**config.mk**
```make
export PLATFORM = asap7
export DESIGN_NAME = multi_fun_barrel_shifter
export DESIGN_NICKNAME = d
export VERILOG_FILES = /design/src/rtl/multi_fun_barrel_shifter.sv
export SDC_FILE = /design/constraint.sdc
export NUM_CORES = 1
export LEC_CHECK = 0
export ABC_AREA = 0
export BUFFER_PORTS_ARGS = -buffer_cell BUFx2_ASAP7_75t_R
export CAP_MARGIN = 30
export CORE_UTILIZATION = 62
export CORNER = TC
export CTS_BUF_LIST = BUFx8_ASAP7_75t_R
export CTS_CLUSTER_SIZE = 28
export DETAILED_ROUTE_END_ITERATION = 10
export PLACE_DENSITY = 0.88
export SYNTH_ARGS = -nofsm -noshare
export SYNTH_HDL_FRONTEND = slang
export SYNTH_SLANG_ARGS = --single-unit
```
**constraint.sdc**
```tcl
# times in ps, capacitances in fF
create_clock -name clk -period 780 [get_ports clk]
set_input_delay 195 -clock clk [delete_from_list [all_inputs] [get_ports clk]]
set_output_delay 195 -clock clk [all_outputs]
set_load 5 [all_outputs]
```
**src/rtl/multi_fun_barrel_shifter.sv**
```systemverilog
// Registered rotate unit: left/right rotate by 0..WIDTH-1, one-cycle latency.
// Optional MFBS_LOGICAL_SHIFT_EN adds a `mode` input selecting zero-fill logical shifts.
module multi_fun_barrel_shifter #(
  parameter int WIDTH = 8,
  parameter int AMT_W = $clog2(WIDTH)
) (
  input  logic             clk,
  input  logic             rst_n,
  input  logic             in_valid,
  input  logic [WIDTH-1:0] num,
  input  logic [AMT_W-1:0] amt,
  input  logic             lr,
`ifdef MFBS_LOGICAL_SHIFT_EN
  input  logic             mode,
`endif
  output logic             out_valid,
  output logic [WIDTH-1:0] shiftedNum
);

  logic [WIDTH-1:0] w_src;
  logic [WIDTH-1:0] w_core;
  logic [WIDTH-1:0] w_res;
  logic             w_logical;
  logic [WIDTH-1:0] r_shifted;
  logic             r_valid;

`ifdef MFBS_LOGICAL_SHIFT_EN
  assign w_logical = mode;
`else
  assign w_logical = 1'b0;
`endif

  function automatic logic [WIDTH-1:0] bit_rev(input logic [WIDTH-1:0] v);
    logic [WIDTH-1:0] r;
    r = '0;
    for (int unsigned i = 0; i < WIDTH; i++) begin
      r[i] = v[WIDTH-1-i];
    end
    return r;
  endfunction

  // Right operations reuse the left core by reversing bits before and after;
  // a zero-filled left shift on the reversed word is a logical right shift.
  always_comb begin
    w_src  = lr ? bit_rev(num) : num;
    w_core = w_src;
    for (int unsigned i = 0; i < AMT_W; i++) begin
      if (amt[i]) begin
        if (w_logical) begin
          w_core = w_core << (1 << i);
        end else begin
          w_core = (w_core << (1 << i)) | (w_core >> (WIDTH - (1 << i)));
        end
      end
    end
    w_res = lr ? bit_rev(w_core) : w_core;
  end

  always_ff @(posedge clk) begin
    if (!rst_n) begin
      r_valid   <= 1'b0;
      r_shifted <= '0;
    end else begin
      r_valid <= in_valid;
      if (in_valid) begin
        r_shifted <= w_res;
      end
    end
  end

  assign out_valid  = r_valid;
  assign shiftedNum = r_shifted;

endmodule

```
After elaboration in Yosys (flattened, before gate mapping)
Index checks and enable logic that the tools add are counted.
Word-level totals
  register bits: 9
  output and inout bits: 9
  logic and storage cells: 10
Cells by class
  multiplexer cells: 5
  bitwise gates (word level): 3
Operators by type and width (count)
  2-to-1 mux 8 bit: 5
  OR 8 x 1 -> 8 bit: 1
  OR 8 x 2 -> 8 bit: 1
  OR 8 x 4 -> 8 bit: 1

Depth between registers and ports, before layout
Gate-level depths: netlist of run 1.
  depth in word-level cells: 8
  gate-level depth with buffers: 8

Least setup slack after synthesis of run 1
Ideal clock, no wire load.
  kind: input port to flip-flop
  from: input port amt[0]
  to: register r_shifted[1], in the netlist shiftedNum[1]
  arrival time: 378.3 ps
  required time: 759.7 ps
  path slack: 381.4 ps
  stages: 8
  buffers on the path: 2
  cells stage by stage: BUFx6f -> BUFx12f -> NAND2x1 -> OA211x2 -> OR3x1 -> AND3x1 -> AOI21x1 -> AO221x2
Between the ends
  word-level cells in the longest chain between the ends: 6
RTL lines
  from (decl): line 11  | input logic [AMT_W-1:0] amt,
  2-to-1 mux 8 bit (*): line 48  | if (amt[i]) begin
  OR 8 x 2 -> 8 bit: line 52  | w_core = (w_core << (1 << i)) | (w_core >> (WIDTH - (1 << i)));
  2-to-1 mux 8 bit (*): line 48
  OR 8 x 4 -> 8 bit: line 52
  2-to-1 mux 8 bit (*): line 48
  2-to-1 mux 8 bit (*): line 56  | w_res = lr ? bit_rev(w_core) : w_core;
  to (signal assigned): line 66  | r_shifted <= w_res;
  to (decl): line 24  | logic [WIDTH-1:0] r_shifted;
Mark *: on every way between the ends. The rest lies on a longest branch, timed or not.
A chain may end at the register's enable or synchronous reset.

Worst setup path in the final report of run 1
  from: input port amt[0]
  to: register r_shifted[6], in the netlist shiftedNum[6]
The elaborated chain is that of the path after synthesis.

==> results.md, run 1 <==
* RD Place Congestion at 0.475
* M2 Track Usage GR at 14.3%
* Slowest stage cell, crit path: BUFx2
* M3 Use GR at 17.5%
* Die height at 7.16 µm
* Post-synth net total at 165
* Synth top area share at 15.9%
* Top-count cell post-synth: OR3x1
* Max cap viols at 0
* Post-synth ARST share at 0%
* Slew Viols, Final at 0
* Mapped Cells at 150
* IO buf count at 23
* Status: completed
* Peak fanout along the critical path at 33
* Initial Util at 66.3%
* Gr ovfl total at 0
* Worst hold path class: flip-flop to flip-flop
* Leakage at 14.0 nW
* Syn-to-layout area delta at 12.4%
* Root Buffer: BUFx8
* GRT busiest layer: M3
* # resized after CTS at 0
* CTS Buffer Depth at 2
* TritonCTS buffer count at 3
* Antenna-violating nets left at 0
* CTS tree: done
* Setup CP Type: primary input to flip-flop
* CP required at 810 ps
* Yosys warns at 1
* Max Fclk at 2.42 GHz
* Via/cell ratio at 6.83
* Critical-path cell list: BUFx2, NAND2x1, OA211x2, OR3x1, AND3x1, AOI21x1, AO221x2
* Area contributors post-synth: DFFHQNx1, OA211x2, OR3x1, OA21x2, INVx1
* WHS at 68.3 ps
* CP bufs+invs at 1
* Routed WL per cell at 1.55 µm
* Switching power total at 0.0000186 W
* Clk pin slew, worst setup/hold paths at 10 ps
* Ant. Diodes at 0
* Hold buffer count at CTS at 0
* Setup violators final at 0
* Comb pwr share at 41.9%
* CP endpoint kind: flip-flop
* RSZ-0062 raised after global routing: no
* Worst Skew at 0 ps
* Minimum clock period at 414 ps
* Die width at 7.16 µm
* Slew HR at 61.6%
* Core footprint at 24.9 µm²
* Final period utilization at 53.0%
* Post-DP HPWL at 250 µm
* Clock Power Share at 31.5%
* Critical Path Start Type: primary input
* Crit path DAT at 444 ps
* Largest net degree at the start of global routing at 34
* Drt pass-1 iters at 3
* Max IR drop VDD at 0.00179 V
* Reg power frac at 26.6%
* Seq cells post-synth at 9
* Internal at 0.0000394 W
* Kind of cell adding the most delay to the critical path: compound AO/OA/AOI/OAI gates
* Drt initial violations at 18
* Post-CTS setup buffer count at 0
* Post-Syn Area at 16.5 µm²
* Sum Neg Setup Slack at 0 ps
* DRC at 0
* Post-synth top area cell: DFFHQNx1
* CTS Sinks at 9
* First-pass GRT wire length at 514 µm
* Pwr Density at 3120 nW/µm²
* Fin. Hold Viols at 0
* H-tree depth at 1
* Vias in the first global route at 1270
* M4 usage at 3.14%
* Fill count at 139
* Worst-Skew Late Latency at 42 ps
* Die area at 51.3 µm²
* Ratio of cells with drive above 1 in the final layout at 43.6%
* Top Ports at 24
* Top post-synthesis cells by count: OR3x1, INVx1, OA211x2
* Post-synth cell types at 32
* Via Count at 1373
* Sequential-to-total area share from yosys stat at 15.9%
* CP peak stage delay at 61 ps
* Mapped Avg Cell Area at 0.110 µm²
* Detailed-route wire length at 312 µm
* Core Rows at 18
* # nets final at 181
* Worst-margin pin slew at 123 ps
* GRT Total Usage at 7.69%
* Switching Fraction at 32.1%
* Main flop type after synthesis: DFFHQNx1
[per-layer routing]
| layer | wire length [µm] | vias up |
|---|---|---|
| M7 | 0 | - |
| M6 | 0 | 0 |
| M2 | 103 | 718 |
| M3 | 170 | 71 |
| M4 | 32 | 13 |
| M1 | - | 571 |
| M5 | 6 | 0 |
[through the flow]
stage                     util (%)  cell area (µm²)  cells  setup slack (ps)  total power, W
after CTS                     74.6             18.6    201               370       0.0000580
after global routing          74.6             18.6    201               362       0.0000596
after global placement        72.3             18.0    197               326       0.0000396
after detailed placement      72.3             18.0    197               320       0.0000399
after floorplan                  -             16.5    150               381       0.0000369
final                         74.6             18.6    201               366       0.0000581
[cells in the final DEF (no fill, tap or decap), types with 2 or more instances in the layout]
master | synthesis | final
AOI21x1 | 2 | 2
OR2x2 | 2 | 2
AOI211x1 | 3 | 3
AO21x1 | 7 | 7
AND3x1 | 6 | 6
NAND2x1 | 8 | 8
DFFHQNx1 | 9 | 9
OA21x2 | 12 | 12
AO221x2 | 2 | 2
NOR2x1 | 3 | 3
INVx1 | 21 | 22
AND5x1 | 3 | 3
BUFx8 | 0 | 3
BUFx2 | 7 | 23
OAI21x1 | 5 | 5
OR3x1 | 22 | 22
OA211x2 | 20 | 20
[power by group through the flow]
stage / combinational, W / clock (W) / sequential (W)
after floorplan: 0.0000212 / 0 / 0.0000157
after global placement: 0.0000238 / 0 / 0.0000157
after detailed placement: 0.0000242 / 0 / 0.0000158
after CTS: 0.0000242 / 0.0000183 / 0.0000155
after global routing: 0.0000252 / 0.0000189 / 0.0000155
final: 0.0000243 / 0.0000183 / 0.0000154
[registers in the layout, summed over array words and instances, names as in the netlist]
name        flops
shiftedNum      8
out_valid       1
[worst min-delay path: stages (launching register included)]
cell,delay [ps]
DFFHQNx1,47
INVx1,11
OAI21x1,12
NOR2x1,9
[path summary, 6_finish.rpt]
| check | startpoint | end | slack [ps] | cells after the start |
|---|---|---|---|---|
| hold / removal | shiftedNum[3]$_SDFFE_PN0P_ | shiftedNum[3]$_SDFFE_PN0P_ | 68 | 3 |
| setup reg to reg | shiftedNum[6]$_SDFFE_PN0P_ | shiftedNum[6]$_SDFFE_PN0P_ | 659 | 3 |
| hold reg to reg | shiftedNum[3]$_SDFFE_PN0P_ | shiftedNum[3]$_SDFFE_PN0P_ | 68 | 3 |
| setup / recovery | amt[0] | shiftedNum[6]$_SDFFE_PN0P_ | 366 | 7 |
[cell families (layout without fill, tap and decap cells)]
family / count (synthesis) / after routing / share of synthesized area (%)
AND/OR/NAND/NOR: 50 / 50 / 28.4
XOR/XNOR: 2 / 2 / 2.03
AO/OA/AOI/OAI: 55 / 55 / 40.3
flip-flops: 9 / 9 / 15.9
buffers and inverters: 34 / 49 / 13.4
[area by class of cell]
class                           instances  area [µm²]  area share (%)
Timing Repair Buffer                   23        1.68            9.02
Inverter                               22       0.977            5.25
Tap cell                               36        1.05            5.65
Clock inverter                          1      0.0437           0.235
Clock buffer                            3       0.525            2.82
Sequential cell                         9        2.62            14.1
Multi-Input combinational cell        107        11.7            62.9
Power figures use the tool's default switching activity.
==> run 2, diff against run 1 <==
--- a/config.mk
+++ b/config.mk
@@ -8,12 +8,12 @@
 export ABC_AREA = 0
 export BUFFER_PORTS_ARGS = -buffer_cell BUFx2_ASAP7_75t_R
 export CAP_MARGIN = 30
-export CORE_UTILIZATION = 62
+export CORE_UTILIZATION = 58
 export CORNER = TC
 export CTS_BUF_LIST = BUFx8_ASAP7_75t_R
 export CTS_CLUSTER_SIZE = 28
 export DETAILED_ROUTE_END_ITERATION = 10
-export PLACE_DENSITY = 0.88
+export PLACE_DENSITY = 0.83
 export SYNTH_ARGS = -nofsm -noshare
 export SYNTH_HDL_FRONTEND = slang
 export SYNTH_SLANG_ARGS = --single-unit
==> constraint.sdc (replaced) <==
# times in ps, capacitances in fF
create_clock -name clk -period 390 [get_ports clk]
set_input_delay 97.5 -clock clk [delete_from_list [all_inputs] [get_ports clk]]
set_output_delay 97.5 -clock clk [all_outputs]
set_load 5 [all_outputs]
==> run 2 against run 1 <==
  * First-iteration DRC count increased by 5.6%
  * Via count increased by 3.9%
  * Wire length decreased by 0.64%
  * Clock-buffer cell count is the same
  * Combinational power increased by 100%
  * Final cell count is 2.5% higher
  * Critical endpoint unchanged
  * Largest cell class unchanged
==> results.md, run 2 (same netlist as run 1, synthesis figures left out) <==
* Detailed-route wire length at 310 µm
* Post-route cell area at 19.0 µm²
* DRC at 0
* Vias in the first global route at 1314
* Final setup margin at 98.2 ps
* # resized after CTS at 0
* Max Fclk at 3.43 GHz
* Leakage at 14.5 nW
* Post-DP Area at 18.4 µm²
* Ant. Diodes at 0
* Via Count at 1426
* Max cap viols at 0
* # nets final at 184
* Setup CP Type: primary input to flip-flop
* Core Rows at 19
* Post-CTS setup buffer count at 0
* Clock Power Share at 31.2%
* Hold Crit Depth at 3
* Crit Reg-Reg Startpoint: shiftedNum[5]$_SDFFE_PN0P_
* Pwr Density at 6150 nW/µm²
* Worst Skew at 0 ps
* Internal at 0.0000795 W
* Switching Fraction at 31.8%
* CP peak stage delay at 40 ps
* Critical Path Start Type: primary input
* Max IR drop VDD at 0.00387 V
* Peak fanout along the critical path at 22
* Hold path start: shiftedNum[3]$_SDFFE_PN0P_
* RD Place Congestion at 0.503
* Clk pin slew, worst setup/hold paths at 10 ps
* Core footprint at 27.1 µm²
* CP bufs+invs at 2
* Slew Viols, Final at 0
* Post-DP HPWL at 255 µm
* Antenna-violating nets left at 0
* Drt pass-1 iters at 2
* TritonCTS buffer count at 3
* CP endpoint kind: flip-flop
* Die width at 7.34 µm
* Critical-path cell list: BUFx2, BUFx6f, NAND2x1, OA211x2, OR3x1, AND3x1, AOI21x1, AO221x2
* Largest register FFs at 8
* Reg power frac at 26.5%
* H-tree depth at 1
* IO buf count at 23
* Commonest non-fill, non-tap cells in the layout: BUFx2, INVx1, OR3x1, OA211x2, OA21x2
* Slew HR at 69.6%
* Worst r2r path cells at 3
* Crit path DAT at 322 ps
* Kind of cell adding the most delay to the critical path: compound AO/OA/AOI/OAI gates
* Sum Neg Setup Slack at 0 ps
* Reg2reg end: shiftedNum[5]$_SDFFE_PN0P_
* Setup violators final at 0
* Top Ports at 24
* Drt initial violations at 19
* Die height at 7.34 µm
* Via/cell ratio at 6.92
* Commonest non-fill, non-tap cell in the layout: BUFx2
* Pre-CTS WS at 50.7 ps
* Syn-to-layout area delta at 14.7%
* Die area at 53.9 µm²
* Switching power total at 0.0000372 W
* Status: completed
* Slowest stage cell, crit path: OA211x2
* Fin. Hold Viols at 0
* CP required at 420 ps
* CTS Buffer Depth at 2
* Hold buffer count at CTS at 0
* Root Buffer: BUFx8
* Final period utilization at 74.8%
* CTS Sinks at 9
* Minimum clock period at 292 ps
* GRT Total Usage at 7.67%
* Routed WL per cell at 1.50 µm
* R2R Setup Slk at 266 ps
* Gr ovfl total at 0
* Hold path endpoint: shiftedNum[3]$_SDFFE_PN0P_
* RSZ-0062 raised after global routing: no
* Largest net degree at the start of global routing at 23
* Worst hold path class: flip-flop to flip-flop
* Ratio of cells with drive above 1 in the final layout at 44.6%
* Initial Util at 60.9%
* Comb pwr share at 42.3%
* Worst-Skew Late Latency at 42 ps
* First-pass GRT wire length at 536 µm
* CTS tree: done
* Worst-margin pin slew at 97.3 ps
## run 2: worst max path at each step
stage / startpoint / endpoint / depth (start not counted)
after global routing: amt[2] / shiftedNum[6]$_SDFFE_PN0P_ / 7
after floorplan: amt[0] / shiftedNum[1]$_SDFFE_PN0P_ / 8
after global placement: amt[0] / shiftedNum[6]$_SDFFE_PN0P_ / 8
after CTS: amt[2] / shiftedNum[6]$_SDFFE_PN0P_ / 7
final: amt[0] / shiftedNum[6]$_SDFFE_PN0P_ / 8
after detailed placement: amt[2] / shiftedNum[6]$_SDFFE_PN0P_ / 7
## run 2: tightest hold or removal path, stage by stage, from the launching register on
cell,delay (ps)
DFFHQNx1,47
INVx1,11
OAI21x1,12
NOR2x1,9
## run 2: final cells by class
cell class | count | area [µm²]
Fill cell | 167 | 8.18
Sequential cell | 9 | 2.62
Multi-Input combinational cell | 107 | 11.7
Inverter | 22 | 0.977
Tap cell | 38 | 1.11
Clock inverter | 1 | 0.0437
Timing Repair Buffer | 26 | 2.00
Clock buffer | 3 | 0.525
## run 2: routing by layer
| layer | up-vias | track usage (%) | wire, µm |
|---|---|---|---|
| M1 | 577 | - | - |
| M2 | 778 | 15.3 | 111 |
| M3 | 62 | 16.9 | 166 |
| M4 | 9 | 2.33 | 25 |
| M5 | 0 | 2.47 | 6 |
| M6 | 0 | 0 | 0 |
| M7 | - | 0 | 0 |
## run 2: power by group through the flow
stage	Sequential [W]	Combinational, W	Clock [W]
6_report	0.0000309	0.0000494	0.0000364
5_1_grt	0.0000310	0.0000516	0.0000378
4_1_cts	0.0000309	0.0000493	0.0000365
3_5_place_dp	0.0000315	0.0000493	0
3_3_place_gp	0.0000315	0.0000486	0
2_1_floorplan	0.0000314	0.0000424	0
## run 2: through the flow
stage / hold WS [ps] / utilization [%] / std cells / total power (W)
2_1_floorplan: 85.8 / - / 150 / 0.0000739
3_3_place_gp: 66.5 / 67.8 / 202 / 0.0000801
3_5_place_dp: 67.9 / 67.8 / 202 / 0.0000808
4_1_cts: 68.2 / 69.9 / 206 / 0.000117
5_1_grt: 71.0 / 69.9 / 206 / 0.000120
6_report: 67.2 / 69.9 / 206 / 0.000117
